--- src/rtl/e203_itcm_icb_arbt_pkg.sv ---
// Shared types and default sizing for the ITCM ICB arbiter slice.
// Optional build macro: E203_ITCM_ARBT_RR_EN (round-robin instead of fixed priority).
package e203_itcm_icb_arbt_pkg;

  localparam int ITCM_ADDR_WIDTH   = 16;
  localparam int ITCM_DATA_WIDTH   = 64;
  localparam int ARBT_OUTS_DEPTH   = 2;
  localparam int ARBT_STARVE_LIMIT = 4;

  // Source tag carried through the outstanding FIFO.
  typedef enum logic {
    SRC_IFU = 1'b0,
    SRC_LSU = 1'b1
  } src_id_e;

  function automatic int ptr_width(input int depth);
    return (depth > 1) ? $clog2(depth) : 1;
  endfunction

endpackage

--- src/rtl/e203_itcm_icb_arbt_if.sv ---
// Single-beat ICB channel: command and response halves with master/slave views.
interface e203_itcm_icb_arbt_if
  import e203_itcm_icb_arbt_pkg::*;
#(
  parameter int AW = ITCM_ADDR_WIDTH,
  parameter int DW = ITCM_DATA_WIDTH
) ();

  logic            cmd_valid;
  logic            cmd_ready;
  logic [AW-1:0]   cmd_addr;
  logic            cmd_read;
  logic [DW-1:0]   cmd_wdata;
  logic [DW/8-1:0] cmd_wmask;
  logic            rsp_valid;
  logic            rsp_ready;
  logic            rsp_err;
  logic [DW-1:0]   rsp_rdata;

  modport master (
    output cmd_valid, cmd_addr, cmd_read, cmd_wdata, cmd_wmask, rsp_ready,
    input  cmd_ready, rsp_valid, rsp_err, rsp_rdata
  );

  modport slave (
    input  cmd_valid, cmd_addr, cmd_read, cmd_wdata, cmd_wmask, rsp_ready,
    output cmd_ready, rsp_valid, rsp_err, rsp_rdata
  );

endinterface

--- src/rtl/e203_itcm_arbt_outs_fifo.sv ---
// Outstanding-command FIFO: remembers which requester owns each pending ITCM response.
module e203_itcm_arbt_outs_fifo
  import e203_itcm_icb_arbt_pkg::*;
#(
  parameter int DEPTH = ARBT_OUTS_DEPTH
) (
  input  logic    clk,
  input  logic    rst,
  input  logic    push,
  input  src_id_e push_id,
  input  logic    pop,
  output logic    full,
  output logic    empty,
  output src_id_e head
);

  localparam int PW = ptr_width(DEPTH);
  localparam int CW = $clog2(DEPTH + 1);

  logic [PW-1:0] wr_ptr;
  logic [PW-1:0] rd_ptr;
  logic [CW-1:0] count;
  src_id_e       mem [DEPTH];
  logic          do_push;
  logic          do_pop;

  function automatic logic [PW-1:0] ptr_inc(input logic [PW-1:0] p);
    if (p == PW'(DEPTH - 1)) return '0;
    return p + 1'b1;
  endfunction

  assign full    = (count == CW'(DEPTH));
  assign empty   = (count == '0);
  assign head    = mem[rd_ptr];
  assign do_push = push & ~full;
  assign do_pop  = pop & ~empty;

  // NOTE: state is updated with <= so every flop samples pre-edge values, independent of statement order.
  always_ff @(posedge clk or posedge rst) begin
    if (rst) begin
      wr_ptr <= '0;
      rd_ptr <= '0;
      count  <= '0;
    end else begin
      if (do_push) wr_ptr <= ptr_inc(wr_ptr);
      if (do_pop)  rd_ptr <= ptr_inc(rd_ptr);
      if (do_push && !do_pop)      count <= count + CW'(1);
      else if (do_pop && !do_push) count <= count - CW'(1);
    end
  end

  // NOTE: storage is not reset; an entry is only read while count says it was written.
  always_ff @(posedge clk) begin
    if (do_push) mem[wr_ptr] <= push_id;
  end

endmodule

--- src/rtl/e203_itcm_icb_arbt.sv ---
// Shares the ITCM ICB port between IFU fetch and LSU; responses return in issue order.
// Build macro E203_ITCM_ARBT_RR_EN selects round-robin, otherwise IFU priority with LSU starvation override.
module e203_itcm_icb_arbt
  import e203_itcm_icb_arbt_pkg::*;
#(
  parameter int AW           = ITCM_ADDR_WIDTH,
  parameter int DW           = ITCM_DATA_WIDTH,
  parameter int OUTS_DEPTH   = ARBT_OUTS_DEPTH,
  parameter int STARVE_LIMIT = ARBT_STARVE_LIMIT
) (
  input  logic                 clk,
  input  logic                 rst,
  e203_itcm_icb_arbt_if.slave  ifu,
  e203_itcm_icb_arbt_if.slave  lsu,
  e203_itcm_icb_arbt_if.master itcm,
  output logic                 arbt_orphan_rsp
);

  logic            fifo_full;
  logic            fifo_empty;
  src_id_e         head_id;
  src_id_e         push_id;
  logic            grant_lsu;
  logic            cmd_open;
  logic            cmd_hs;
  logic            rsp_open;
  logic            rsp_hs;
  logic [AW-1:0]   cmd_addr;
  logic            cmd_read;
  logic [DW-1:0]   cmd_wdata;
  logic [DW/8-1:0] cmd_wmask;

`ifdef E203_ITCM_ARBT_RR_EN
  src_id_e rr_ptr;

  assign grant_lsu = lsu.cmd_valid & (~ifu.cmd_valid | (rr_ptr == SRC_LSU));

  // After each accepted command the other requester gets the tie-break.
  always_ff @(posedge clk or posedge rst) begin
    if (rst)         rr_ptr <= SRC_IFU;
    else if (cmd_hs) rr_ptr <= grant_lsu ? SRC_IFU : SRC_LSU;
  end
`else
  localparam logic [3:0] LIMIT = 4'(STARVE_LIMIT);

  logic [3:0] starve_cnt;
  logic       starve_hit;
  logic       lsu_hs;

  assign starve_hit = (starve_cnt == LIMIT);
  assign grant_lsu  = lsu.cmd_valid & (~ifu.cmd_valid | starve_hit);
  assign lsu_hs     = lsu.cmd_valid & lsu.cmd_ready;

  // Counts consecutive cycles the LSU waits; a dropped request restarts the count.
  always_ff @(posedge clk or posedge rst) begin
    if (rst) begin
      starve_cnt <= '0;
    end else if (lsu.cmd_valid && !lsu_hs) begin
      if (!starve_hit) starve_cnt <= starve_cnt + 4'd1;
    end else begin
      starve_cnt <= '0;
    end
  end
`endif

  // A full FIFO blocks new commands even if a response pops this cycle, so ready never depends on rsp_ready.
  assign cmd_open       = ~rst & ~fifo_full;
  assign itcm.cmd_valid = (ifu.cmd_valid | lsu.cmd_valid) & cmd_open;
  assign ifu.cmd_ready  = ifu.cmd_valid & ~grant_lsu & itcm.cmd_ready & cmd_open;
  assign lsu.cmd_ready  = grant_lsu & itcm.cmd_ready & cmd_open;
  assign cmd_hs         = itcm.cmd_valid & itcm.cmd_ready;
  assign push_id        = grant_lsu ? SRC_LSU : SRC_IFU;

  // NOTE: every output of this block gets a default first so no path leaves it unassigned (no latch).
  always_comb begin
    cmd_addr  = ifu.cmd_addr;
    cmd_read  = 1'b1;
    cmd_wdata = '0;
    cmd_wmask = '0;
    if (grant_lsu) begin
      cmd_addr  = lsu.cmd_addr;
      cmd_read  = lsu.cmd_read;
      cmd_wdata = lsu.cmd_wdata;
      cmd_wmask = lsu.cmd_wmask;
    end
  end

  assign itcm.cmd_addr  = cmd_addr;
  assign itcm.cmd_read  = cmd_read;
  assign itcm.cmd_wdata = cmd_wdata;
  assign itcm.cmd_wmask = cmd_wmask;

  // With nothing outstanding a response is orphaned: accept and discard it.
  assign rsp_open       = itcm.rsp_valid & ~fifo_empty & ~rst;
  assign ifu.rsp_valid  = rsp_open & (head_id == SRC_IFU);
  assign lsu.rsp_valid  = rsp_open & (head_id == SRC_LSU);
  assign itcm.rsp_ready = ~rst & (fifo_empty |
                                  ((head_id == SRC_LSU) ? lsu.rsp_ready : ifu.rsp_ready));
  assign rsp_hs         = itcm.rsp_valid & itcm.rsp_ready;

  assign ifu.rsp_rdata = itcm.rsp_rdata;
  assign ifu.rsp_err   = itcm.rsp_err;
  assign lsu.rsp_rdata = itcm.rsp_rdata;
  assign lsu.rsp_err   = itcm.rsp_err;

  e203_itcm_arbt_outs_fifo #(
    .DEPTH (OUTS_DEPTH)
  ) u_outs_fifo (
    .clk     (clk),
    .rst     (rst),
    .push    (cmd_hs),
    .push_id (push_id),
    .pop     (rsp_hs & ~fifo_empty),
    .full    (fifo_full),
    .empty   (fifo_empty),
    .head    (head_id)
  );

  always_ff @(posedge clk or posedge rst) begin
    if (rst)                                   arbt_orphan_rsp <= 1'b0;
    else if (itcm.rsp_valid && fifo_empty)     arbt_orphan_rsp <= 1'b1;
  end

endmodule

--- src/flat_wrapper.sv ---
// flat-port wrapper written by rule: the top's interface ports become plain ports
module e203_itcm_icb_arbt_flat import e203_itcm_icb_arbt_pkg::*;
#(
  parameter int AW           = ITCM_ADDR_WIDTH,
  parameter int DW           = ITCM_DATA_WIDTH,
  parameter int OUTS_DEPTH   = ARBT_OUTS_DEPTH,
  parameter int STARVE_LIMIT = ARBT_STARVE_LIMIT
)
  (clk, rst, arbt_orphan_rsp, ifu_cmd_valid, ifu_cmd_addr, ifu_cmd_read, ifu_cmd_wdata, ifu_cmd_wmask, ifu_rsp_ready, ifu_cmd_ready, ifu_rsp_valid, ifu_rsp_err, ifu_rsp_rdata, lsu_cmd_valid, lsu_cmd_addr, lsu_cmd_read, lsu_cmd_wdata, lsu_cmd_wmask, lsu_rsp_ready, lsu_cmd_ready, lsu_rsp_valid, lsu_rsp_err, lsu_rsp_rdata, itcm_cmd_valid, itcm_cmd_addr, itcm_cmd_read, itcm_cmd_wdata, itcm_cmd_wmask, itcm_rsp_ready, itcm_cmd_ready, itcm_rsp_valid, itcm_rsp_err, itcm_rsp_rdata);
  e203_itcm_icb_arbt_if #(.AW(AW), .DW(DW)) ifu_i ();
  e203_itcm_icb_arbt_if #(.AW(AW), .DW(DW)) lsu_i ();
  e203_itcm_icb_arbt_if #(.AW(AW), .DW(DW)) itcm_i ();
  input  logic clk;
  input  logic rst;
  output logic arbt_orphan_rsp;
  input wire logic [$bits(ifu_i.cmd_valid)-1:0] ifu_cmd_valid;
  input wire logic [$bits(ifu_i.cmd_addr)-1:0] ifu_cmd_addr;
  input wire logic [$bits(ifu_i.cmd_read)-1:0] ifu_cmd_read;
  input wire logic [$bits(ifu_i.cmd_wdata)-1:0] ifu_cmd_wdata;
  input wire logic [$bits(ifu_i.cmd_wmask)-1:0] ifu_cmd_wmask;
  input wire logic [$bits(ifu_i.rsp_ready)-1:0] ifu_rsp_ready;
  output wire logic [$bits(ifu_i.cmd_ready)-1:0] ifu_cmd_ready;
  output wire logic [$bits(ifu_i.rsp_valid)-1:0] ifu_rsp_valid;
  output wire logic [$bits(ifu_i.rsp_err)-1:0] ifu_rsp_err;
  output wire logic [$bits(ifu_i.rsp_rdata)-1:0] ifu_rsp_rdata;
  input wire logic [$bits(lsu_i.cmd_valid)-1:0] lsu_cmd_valid;
  input wire logic [$bits(lsu_i.cmd_addr)-1:0] lsu_cmd_addr;
  input wire logic [$bits(lsu_i.cmd_read)-1:0] lsu_cmd_read;
  input wire logic [$bits(lsu_i.cmd_wdata)-1:0] lsu_cmd_wdata;
  input wire logic [$bits(lsu_i.cmd_wmask)-1:0] lsu_cmd_wmask;
  input wire logic [$bits(lsu_i.rsp_ready)-1:0] lsu_rsp_ready;
  output wire logic [$bits(lsu_i.cmd_ready)-1:0] lsu_cmd_ready;
  output wire logic [$bits(lsu_i.rsp_valid)-1:0] lsu_rsp_valid;
  output wire logic [$bits(lsu_i.rsp_err)-1:0] lsu_rsp_err;
  output wire logic [$bits(lsu_i.rsp_rdata)-1:0] lsu_rsp_rdata;
  output wire logic [$bits(itcm_i.cmd_valid)-1:0] itcm_cmd_valid;
  output wire logic [$bits(itcm_i.cmd_addr)-1:0] itcm_cmd_addr;
  output wire logic [$bits(itcm_i.cmd_read)-1:0] itcm_cmd_read;
  output wire logic [$bits(itcm_i.cmd_wdata)-1:0] itcm_cmd_wdata;
  output wire logic [$bits(itcm_i.cmd_wmask)-1:0] itcm_cmd_wmask;
  output wire logic [$bits(itcm_i.rsp_ready)-1:0] itcm_rsp_ready;
  input wire logic [$bits(itcm_i.cmd_ready)-1:0] itcm_cmd_ready;
  input wire logic [$bits(itcm_i.rsp_valid)-1:0] itcm_rsp_valid;
  input wire logic [$bits(itcm_i.rsp_err)-1:0] itcm_rsp_err;
  input wire logic [$bits(itcm_i.rsp_rdata)-1:0] itcm_rsp_rdata;
  assign ifu_i.cmd_valid = ifu_cmd_valid;
  assign ifu_i.cmd_addr = ifu_cmd_addr;
  assign ifu_i.cmd_read = ifu_cmd_read;
  assign ifu_i.cmd_wdata = ifu_cmd_wdata;
  assign ifu_i.cmd_wmask = ifu_cmd_wmask;
  assign ifu_i.rsp_ready = ifu_rsp_ready;
  assign ifu_cmd_ready = ifu_i.cmd_ready;
  assign ifu_rsp_valid = ifu_i.rsp_valid;
  assign ifu_rsp_err = ifu_i.rsp_err;
  assign ifu_rsp_rdata = ifu_i.rsp_rdata;
  assign lsu_i.cmd_valid = lsu_cmd_valid;
  assign lsu_i.cmd_addr = lsu_cmd_addr;
  assign lsu_i.cmd_read = lsu_cmd_read;
  assign lsu_i.cmd_wdata = lsu_cmd_wdata;
  assign lsu_i.cmd_wmask = lsu_cmd_wmask;
  assign lsu_i.rsp_ready = lsu_rsp_ready;
  assign lsu_cmd_ready = lsu_i.cmd_ready;
  assign lsu_rsp_valid = lsu_i.rsp_valid;
  assign lsu_rsp_err = lsu_i.rsp_err;
  assign lsu_rsp_rdata = lsu_i.rsp_rdata;
  assign itcm_cmd_valid = itcm_i.cmd_valid;
  assign itcm_cmd_addr = itcm_i.cmd_addr;
  assign itcm_cmd_read = itcm_i.cmd_read;
  assign itcm_cmd_wdata = itcm_i.cmd_wdata;
  assign itcm_cmd_wmask = itcm_i.cmd_wmask;
  assign itcm_rsp_ready = itcm_i.rsp_ready;
  assign itcm_i.cmd_ready = itcm_cmd_ready;
  assign itcm_i.rsp_valid = itcm_rsp_valid;
  assign itcm_i.rsp_err = itcm_rsp_err;
  assign itcm_i.rsp_rdata = itcm_rsp_rdata;
  e203_itcm_icb_arbt #(.AW(AW), .DW(DW), .OUTS_DEPTH(OUTS_DEPTH), .STARVE_LIMIT(STARVE_LIMIT)) u_core (.clk(clk), .rst(rst), .ifu(ifu_i), .lsu(lsu_i), .itcm(itcm_i), .arbt_orphan_rsp(arbt_orphan_rsp));
endmodule
--- config.mk ---
export PLATFORM = asap7
export DESIGN_NAME = e203_itcm_icb_arbt_flat
export DESIGN_NICKNAME = d
export VERILOG_FILES = /design/src/rtl/e203_itcm_icb_arbt_pkg.sv /design/src/rtl/e203_itcm_icb_arbt_if.sv /design/src/rtl/e203_itcm_arbt_outs_fifo.sv /design/src/rtl/e203_itcm_icb_arbt.sv /design/src/flat_wrapper.sv
export SDC_FILE = /design/constraint.sdc
export NUM_CORES = 1
export LEC_CHECK = 0
export BUFFER_PORTS_ARGS = -buffer_cell BUFx2_ASAP7_75t_R
export CORE_AREA = 1 1 15.6 15.8
export CORNER = TC
export CTS_BUF_LIST = BUFx2_ASAP7_75t_R BUFx4_ASAP7_75t_R BUFx8_ASAP7_75t_R
export DETAILED_ROUTE_END_ITERATION = 16
export DIE_AREA = 0 0 16.6 16.8
export PLACE_DENSITY_LB_ADDON = 0.08
export SKIP_CTS_REPAIR_TIMING = 1
export SLEW_MARGIN = 10
export SYNTH_ARGS = -nofsm -noshare
export SYNTH_HDL_FRONTEND = slang
export SYNTH_SLANG_ARGS = --single-unit
--- constraint.sdc ---
# times in ps, capacitances in fF
create_clock -name clk -period 260 [get_ports clk]
set_input_delay 26 -clock clk [delete_from_list [all_inputs] [get_ports clk]]
set_output_delay 26 -clock clk [all_outputs]
set_load 5 [all_outputs]
--- asap7_excerpts/config.mk ---
# Some lines of asap7/config.mk
# The design's config.mk overrides what is set with ?=.
export DONT_USE_CELLS          = *x1p*_ASAP7* *xp*_ASAP7*
export DONT_USE_CELLS          += SDF* ICG*
export MIN_ROUTING_LAYER       ?= M2
export MIN_CLK_ROUTING_LAYER   ?= M4
export MAX_ROUTING_LAYER       ?= M7
--- asap7_excerpts/tech.lef ---
# Some lines of asap7/lef/asap7_tech_1x_201209.lef
LAYER M1
  TYPE ROUTING ;
  DIRECTION VERTICAL ;
  PITCH 0.036 ;
  WIDTH 0.018 ;
END M1
LAYER M2
  TYPE ROUTING ;
  DIRECTION HORIZONTAL ;
  WIDTH 0.018 ;
  PITCH 0.045 0.036 ;
END M2
LAYER M3
  TYPE ROUTING ;
  DIRECTION VERTICAL ;
  PITCH 0.036 ;
  WIDTH 0.018 ;
END M3
LAYER M4
  TYPE ROUTING ;
  DIRECTION HORIZONTAL ;
  PITCH 0.048 ;
  WIDTH 0.024 ;
END M4
LAYER M5
  TYPE ROUTING ;
  DIRECTION VERTICAL ;
  PITCH 0.048 ;
  WIDTH 0.024 ;
END M5
LAYER M6
  TYPE ROUTING ;
  DIRECTION HORIZONTAL ;
  PITCH 0.064 ;
  WIDTH 0.032 ;
END M6
LAYER M7
  TYPE ROUTING ;
  DIRECTION VERTICAL ;
  PITCH 0.064 ;
  WIDTH 0.032 ;
  TYPE ROUTING ;
  DIRECTION VERTICAL ;
END M7
# Some lines of asap7/lef/asap7sc7p5t_28_R_1x_220121a.lef
SITE asap7sc7p5t
  CLASS CORE ;
  SIZE 0.054 BY 0.270 ;
END asap7sc7p5t
--- asap7_excerpts/setRC.tcl ---
# Some lines of asap7/setRC.tcl
# kohm/um and fF/um, for estimates until the routed wires are extracted.
set_layer_rc -layer M2 -resistance 4.62311E-02 -capacitance 1.84542E-01
set_layer_rc -layer M3 -resistance 3.63251E-02 -capacitance 1.53955E-01
set_layer_rc -layer M4 -resistance 2.03083E-02 -capacitance 1.89434E-01
set_layer_rc -layer M5 -resistance 1.93005E-02 -capacitance 1.71593E-01
set_layer_rc -layer M6 -resistance 1.18619E-02 -capacitance 1.76146E-01
set_layer_rc -layer M7 -resistance 1.25311E-02 -capacitance 1.47030E-01
set_wire_rc -signal -resistance 3.23151E-02 -capacitance 1.73323E-01
set_wire_rc -clock -resistance 5.13971E-02 -capacitance 1.44549E-01
--- asap7_excerpts/cells.lib ---
/* An excerpt, not the whole library; the values are those that the flow read. Cells: for some kinds
   of gate, the type with the most instances after synthesis. It also covers part of the worst setup
   path after layout. Some of that path's arcs have their delay table, with only the index points
   near the path's slews and loads. The other tables are samples, cut to their first index points.
   All files have the units and conditions of the first. Everything else is left out. */
/* asap7/lib/NLDM/asap7sc7p5t_AO_RVT_TT_nldm_211120.lib.gz */
library (asap7sc7p5t_AO_RVT_TT_nldm_211120) {
  delay_model : table_lookup;
  capacitive_load_unit (1,ff);
  leakage_power_unit : "1pW";
  time_unit : "1ps";
  voltage_unit : "1V";
  input_threshold_pct_fall : 50;
  input_threshold_pct_rise : 50;
  nom_temperature : 25;
  nom_voltage : 0.7;
  output_threshold_pct_fall : 50;
  output_threshold_pct_rise : 50;
  slew_lower_threshold_pct_fall : 10;
  slew_lower_threshold_pct_rise : 10;
  slew_upper_threshold_pct_fall : 90;
  slew_upper_threshold_pct_rise : 90;
  operating_conditions (PVT_0P7V_25C) {
    process : 1;
    temperature : 25;
    voltage : 0.7;
  }
  cell (AO21x2_ASAP7_75t_R) {
    area : 0.10206;
    leakage_power () {
      value : 173.034;
    }
    pin (Y) {
      direction : output;
      function : "(A1 * A2) + (B)";
      max_capacitance : 92.16;
    }
    pin (A1) {
      direction : input;
      capacitance : 0.556339;
    }
    pin (A2) {
      direction : input;
      capacitance : 0.5718;
    }
    pin (B) {
      direction : input;
      capacitance : 0.572446;
    }
  }
}
/* asap7/lib/NLDM/asap7sc7p5t_INVBUF_RVT_TT_nldm_220122.lib.gz */
library (asap7sc7p5t_INVBUF_RVT_TT_nldm_211120) {
  lu_table_template (delay_template_7x7_x1) {
    variable_1 : input_net_transition;
    variable_2 : total_output_net_capacitance;
  }
  power_lut_template (power_template_7x7_x1) {
    variable_1 : input_transition_time;
    variable_2 : total_output_net_capacitance;
  }
  cell (BUFx2_ASAP7_75t_R) {
    area : 0.0729;
    leakage_power () {
      value : 136.426;
    }
    pin (Y) {
      direction : output;
      function : "A";
      max_capacitance : 92.16;
      internal_power () {
        related_pin : "A";
        rise_power (power_template_7x7_x1) {
          index_1 ("5, 10, 20");
          index_2 ("1.44, 2.88");
          values ( \
            "0.173793, 0.182104", \
            "0.170148, 0.177769", \
            "0.162561, 0.167426" \
          );
        }
      }
    }
    pin (A) {
      direction : input;
      capacitance : 0.534279;
    }
  }
  cell (BUFx6f_ASAP7_75t_R) {
    area : 0.1458;
    pin (Y) {
      direction : output;
      function : "A";
      max_capacitance : 184.32;
      timing () {
        related_pin : "A";
        timing_sense : positive_unate;
        timing_type : combinational;
        cell_rise (delay_template_7x7_x1) {
          index_1 ("10, 20, 40");
          index_2 ("2.88, 5.76, 11.52");
          values ( \
            "16.4199, 18.8364, 23.095", \
            "19.7255, 22.1322, 26.3731", \
            "24.7103, 27.1907, 31.4782" \
          );
        }
      }
    }
    pin (A) {
      direction : input;
      capacitance : 1.20287;
    }
  }
  cell (INVx1_ASAP7_75t_R) {
    area : 0.04374;
    leakage_power () {
      value : 51.1588;
    }
    pin (Y) {
      direction : output;
      function : "!A";
      max_capacitance : 46.08;
    }
    pin (A) {
      direction : input;
      capacitance : 0.619928;
    }
  }
  cell (INVx2_ASAP7_75t_R) {
    area : 0.05832;
    pin (Y) {
      direction : output;
      function : "!A";
      max_capacitance : 92.16;
      timing () {
        related_pin : "A";
        timing_sense : negative_unate;
        timing_type : combinational;
        cell_rise (delay_template_7x7_x1) {
          index_1 ("10, 20, 40, 80");
          index_2 ("1.44, 2.88");
          values ( \
            "8.27935, 11.1874", \
            "11.0707, 14.8192", \
            "14.8689, 20.0835", \
            "20.0249, 27.2426" \
          );
        }
      }
    }
    pin (A) {
      direction : input;
      capacitance : 1.19281;
    }
  }
}
/* asap7/lib/NLDM/asap7sc7p5t_OA_RVT_TT_nldm_211120.lib.gz */
library (asap7sc7p5t_OA_RVT_TT_nldm_211120) {
  lu_table_template (delay_template_7x7_x1) {
    variable_1 : input_net_transition;
    variable_2 : total_output_net_capacitance;
  }
  cell (OA21x2_ASAP7_75t_R) {
    area : 0.10206;
    pin (Y) {
      direction : output;
      function : "(A1 * B) + (A2 * B)";
      max_capacitance : 92.16;
      timing () {
        related_pin : "A2";
        timing_sense : positive_unate;
        timing_type : combinational;
        cell_rise (delay_template_7x7_x1) {
          index_1 ("20, 40");
          index_2 ("2.88, 5.76, 11.52");
          values ( \
            "28.7889, 35.1427, 46.9353", \
            "34.2161, 40.6171, 52.3912" \
          );
        }
      }
    }
    pin (A1) {
      direction : input;
      capacitance : 0.554684;
    }
    pin (A2) {
      direction : input;
      capacitance : 0.584891;
    }
    pin (B) {
      direction : input;
      capacitance : 0.572654;
    }
  }
}
/* asap7/lib/NLDM/asap7sc7p5t_SEQ_RVT_TT_nldm_220123.lib */
library (asap7sc7p5t_SEQ_RVT_TT_nldm_220123) {
  lu_table_template (delay_template_7x7) {
    variable_1 : input_net_transition;
    variable_2 : total_output_net_capacitance;
  }
  cell (DFFASRHQNx1_ASAP7_75t_R) {
    area : 0.37908;
    leakage_power () {
      value : 288.555;
    }
    pin (QN) {
      direction : output;
      function : "IQN";
      max_capacitance : 46.08;
      timing () {
        related_pin : "CLK";
        timing_sense : non_unate;
        timing_type : rising_edge;
        cell_fall (delay_template_7x7) {
          index_1 ("10, 20");
          index_2 ("1.44, 2.88");
          values ( \
            "59.8579, 68.9454", \
            "63.2169, 72.3062" \
          );
        }
      }
    }
    pin (CLK) {
      direction : input;
      capacitance : 0.462899;
    }
    pin (D) {
      direction : input;
      capacitance : 0.561679;
    }
    pin (RESETN) {
      direction : input;
      capacitance : 0.73979;
    }
    pin (SETN) {
      direction : input;
      capacitance : 1.07945;
    }
    ff (IQN,IQNN) {
      clear : "!SETN";
      clocked_on : "CLK";
      next_state : "!D";
      preset : "!RESETN";
    }
  }
}
/* asap7/lib/NLDM/asap7sc7p5t_SIMPLE_RVT_TT_nldm_211120.lib.gz */
library (asap7sc7p5t_SIMPLE_RVT_TT_nldm_211120) {
  lu_table_template (delay_template_7x7_x1) {
    variable_1 : input_net_transition;
    variable_2 : total_output_net_capacitance;
  }
  cell (AND2x2_ASAP7_75t_R) {
    area : 0.08748;
    leakage_power () {
      value : 149.786;
    }
    pin (Y) {
      direction : output;
      function : "(A * B)";
      max_capacitance : 92.16;
    }
    pin (A) {
      direction : input;
      capacitance : 0.483326;
    }
    pin (B) {
      direction : input;
      capacitance : 0.526322;
    }
  }
  cell (AND4x1_ASAP7_75t_R) {
    area : 0.10206;
    pin (Y) {
      direction : output;
      function : "(A * B * C * D)";
      max_capacitance : 46.08;
      timing () {
        related_pin : "A";
        timing_sense : positive_unate;
        timing_type : combinational;
        cell_rise (delay_template_7x7_x1) {
          index_1 ("10, 20");
          index_2 ("1.44, 2.88");
          values ( \
            "31.7214, 38.6715", \
            "34.3027, 41.2806" \
          );
        }
      }
    }
    pin (A) {
      direction : input;
      capacitance : 0.59462;
    }
    pin (B) {
      direction : input;
      capacitance : 0.552521;
    }
    pin (C) {
      direction : input;
      capacitance : 0.549304;
    }
    pin (D) {
      direction : input;
      capacitance : 0.567779;
    }
  }
}
# ---- Use of the excerpt's cells after synthesis
# lib_cell n area_um2
set synth_cell_usage {}
lappend synth_cell_usage {BUFx2 132 9.623}
lappend synth_cell_usage {AND2x2 94 8.223}
lappend synth_cell_usage {AO21x2 17 1.735}
lappend synth_cell_usage {DFFASRHQNx1 9 3.412}
lappend synth_cell_usage {INVx1 7 0.306}
lappend synth_cell_usage {OA21x2 5 0.510}
lappend synth_cell_usage {INVx2 2 0.117}
lappend synth_cell_usage {BUFx6f 1 0.146}
lappend synth_cell_usage {AND4x1 1 0.102}
lappend synth_cell_usage {{types not in the excerpt (20)} 48 6.153}
lappend synth_cell_usage {total 316 30.326}

# ---- Worst setup path after layout, arc by arc
# Loads are pin plus wire capacitance. Wire resistance can move a delay away from a plain table lookup.
dict set report layout_path_start {
  path_type {reg2out}
  launch_clock_arrival_ps 47.2
}
# lib_cell arc edges input_wire_delay_ps input_transition_ps load_fF cell_delay_ps t_out_ps
set layout_arcs {}
lappend layout_arcs {DFFASRHQNx1 {CLK to QN} {rise to fall} 0.0 15.5 2.06 65.5 112.7}
lappend layout_arcs {INVx2 {A to Y} {fall to rise} 0.3 33.0 0.71 11.2 124.1}
lappend layout_arcs {AND4x1 {A to Y} {rise to rise} 0.1 11.7 1.69 33.3 157.5}
lappend layout_arcs {OA21x2 {A2 to Y} {rise to rise} 0.2 23.4 4.61 33.2 190.9}
lappend layout_arcs {BUFx6f {A to Y} {rise to rise} 0.6 26.8 7.36 24.1 215.7}
lappend layout_arcs {BUFx16f {A to Y} {rise to rise} 2.2 17.8 7.69 21.9 239.8}
lappend layout_arcs {AND2x2 {B to Y} {rise to rise} 2.1 12.3 0.61 19.7 261.5}
lappend layout_arcs {AO21x2 {B to Y} {rise to rise} 0.0 8.2 1.29 16.4 278.0}
lappend layout_arcs {BUFx6f {A to Y} {rise to rise} 0.1 11.6 5.53 18.7 296.8}
dict set report layout_capture {
  arrival_ps 297.7
  t_required_ps 234.0
  slack_ps -63.7
}

==> summary.md <==
| Metric | Value |
|---|---|
| Die area | `around 280 µm²` |
| Slew @ Worst Pin | `slightly below 60 ps` |
| Critical path endpoint category | `output pin` |
| Final Hold Slack | `14.9 ps` |
| Port bufs | `about 210` |
| Pre-Repair DR Iteration Count | `4` |
| RR Startpoint | `u_core.starve_cnt[2]` |
| Final worst slack | `-63.7 ps` |
| Total wire length | `around 1200 µm` |
| Hold Path Class | `in -> async` |
| CP Class | `reg -> out` |
| Area grow syn2layout | `67.3%` |
| DR vias | `2825` |
| Top cell type by total area after synthesis | `BUFx2` |
| Cell mode on critical path | `BUFx6f` |
| WL/cell | `roughly 2.2 µm` |
| Post-synth design cell area | `30.3 µm²` |
| Vias per cell | `5.27` |
| Post-synth cell types | `29` |
| Most common cell in the netlist | `BUFx2` |
| HPWL Detailed | `a little over 900 µm` |
| DR iter-0 viols | `15` |
| Clock-pin slew on the worst setup and hold paths | `17 ps` |
| Synth Warn # | `1` |
| Status | `finished, violations left` |
| ANT nets after route | `0` |
| Synthesized instance count | `316` |
| Core footprint | `212 µm²` |
| Setup crit start kind | `register` |
| Post-synth top cells | `BUFx2, AND2x2, AO21x2, DFFASRHQNx1` |
| Die Wd | `16.6 µm` |
| Violated checks | `setup timing` |
| Leak Pwr | `62.3 nW` |
| GRT Total Usage | `under 10%` |
| First-pass GRT wire length | `1530 µm` |
| Clock skew | `2.43 ps` |
| Synth area leaders | `BUFx2, AND2x2, DFFASRHQNx1, AO21x2, BUFx12f` |
| M2 Usage GRT | `between 8 and 9%` |
| Grt total ovfl | `0` |
| Setup Viol. Count Final | `92` |
| Root buffer cell | `BUFx4` |
| Max-slew violation count | `0` |
| Max-cap violations | `0` |
| Min Tclk post-route | `324 ps` |
| Critical Path, Cell by Cell | `INVx2 -> AND4x1 -> OA21x2 -> BUFx6f -> BUFx16f -> AND2x2 -> AO21x2 -> BUFx6f` |
| Peak VDD IR | `0.00240 V` |
| Most used DFF post-synth | `DFFASRHQNx1` |
| Unrepaired setup endpoints after global routing | `true` |
| TritonCTS Sinks | `11` |
| Avg Inst Size Synth | `about 0.096 µm²` |
| Synth top area share | `around a third` |
| PwrDens | `9040 nW/µm²` |
| GP Congestion | `0.519` |
| Hold Fails Final Rpt | `0` |
| Fmax | `3090 MHz` |
| Nets | `slightly below 700` |
| CP max FO | `7` |
| Asr flop ratio synth | `81.8%` |
| Share of the yosys chip area belonging to registers | `13.2%` |
| Initial Util | `14.3%` |
| Max incr delay on CP | `66 ps` |
| Largest net degree at the start of global routing | `56` |
| Row Count | `54` |
| Worst Path Required | `roughly 230 ps` |
| Data arrival, critical path | `298 ps` |
| M3 Use GR | `6.92%` |
| Critical path's slowest cell | `DFFASRHQNx1` |
| Layout cell share with drive strength beyond 1 | `88.1%` |
| Max clock buf depth | `2` |
| I/O Pins | `between 400 and 500` |
| Grt M4 use | `2.73%` |
| Vias in the first global route | `2624` |
| Total Power | `0.000459 W` |
| Die height | `16.8 µm` |
| Busiest grt layer | `M2` |
| CTS tree | `done` |
| Worst skew pair latency | `48 ps` |
| # H-tree levels | `1` |
| Period utilization | `125%` |
| DRC Markers | `0` |
| Inserted Diodes | `0` |
| Setup crit start | `u_core.starve_cnt[2]` |
| Yosys reg bits | `11` |
| Max-slew headroom | `81.8%` |
| Clock buffer count from CTS | `3` |
==> worst max-delay path: cells and delay by family (launching register included) <==
kind / cells / cell delay [ps]
flip-flops: 1 / 66
AND/OR/NAND/NOR: 2 / 53
buffers and inverters: 4 / 76
AO/OA/AOI/OAI: 2 / 50
==> stage by stage <==
step	util [%]	worst slack (ps)	setup TNS, ps	instances	area [µm²]
floorplan	-	11.2	0	324	30.7
global placement	18.6	-13.6	-341	509	39.4
detailed placement	18.6	-12.4	-339	509	39.4
CTS	18.8	-66.4	-5220	513	39.8
global route	24.0	-73.9	-5729	536	50.7
finish	24.0	-63.7	-4840	536	50.7
==> worst paths after layout <==
check / slack (ps) / to / cells past startpoint
setup / recovery: -64 / itcm_cmd_addr[10] / 8
hold / removal: 15 / u_core.u_outs_fifo.count[1] / 4
setup reg to reg: 6 / u_core.u_outs_fifo.mem[0] / 7
hold reg to reg: 67 / u_core.arbt_orphan_rsp / 2
max in group asynchronous: 198 / u_core.starve_cnt[0] / 5
min in group clk: 17 / u_core.arbt_orphan_rsp / 3
==> state kept, by name, indices dropped and copies added, names as in the netlist <==
register                   flops
u_core.starve_cnt              4
u_core.arbt_orphan_rsp         1
u_core.u_outs_fifo.mem         2
u_core.u_outs_fifo.rd_ptr      1
u_core.u_outs_fifo.wr_ptr      1
u_core.u_outs_fifo.count       2
==> cells in the final DEF, fill, tap and decap left out <==
master	Yosys	layout
AND2x2	94	40
AND2x4	0	54
AND3x1	3	3
AND4x1	1	1
AO21x1	3	3
AO21x2	17	17
AOI211x1	2	2
AOI21x1	1	1
BUFx10	0	1
BUFx12f	3	4
BUFx16f	0	3
BUFx2	132	152
BUFx24	0	1
BUFx3	7	21
BUFx4	0	3
BUFx6f	1	62
DFFASRHQNx1	9	9
DFFHQNx1	2	2
INVx1	7	6
INVx2	2	3
NAND2x1	2	2
NAND2x2	1	1
NOR2x1	2	2
OA211x2	5	5
OA21x2	5	5
OAI21x1	5	5
OR2x2	2	2
OR3x1	2	2
OR5x1	1	1
TIEHIx1	1	9
XNOR2x1	2	2
XNOR2x2	1	1
XOR2x1	1	1
XOR2x2	2	2
==> cell families after synthesis <==
family                    synth area share, %
xor gates and xnor gates                 3.32
other                                   0.144
DFF                                      13.2
and+or+nand+nor                          31.5
buffers and inverters                    38.2
AOI/OAI and AO/OA                        13.7
==> power by group <==
group	total [W]	switching (W)	internal, W
sequential	0.0000832	0.0000136	0.0000696
combinational	0.000333	0.000151	0.000183
clock	0.0000421	0.0000176	0.0000245
total	0.000459	0.000182	0.000277
==> area by class of cell <==
cell class	instances	area, µm²
clock buffer	4	0.379
inverter	9	0.437
fill	925	161
timing repair buffer	243	24.5
tie	9	0.394
sequential	11	3.99
tap	108	3.15
multi-input combinational	152	17.8
==> layer usage <==
| metal | wire length [µm] | up-vias |
|---|---|---|
| M1 | - | 1059 |
| M2 | 402 | 1242 |
| M3 | 429 | 238 |
| M4 | 155 | 209 |
| M5 | 135 | 77 |
| M6 | 33 | 0 |
| M7 | 0 | - |
(Power assumes the default switching activity.)
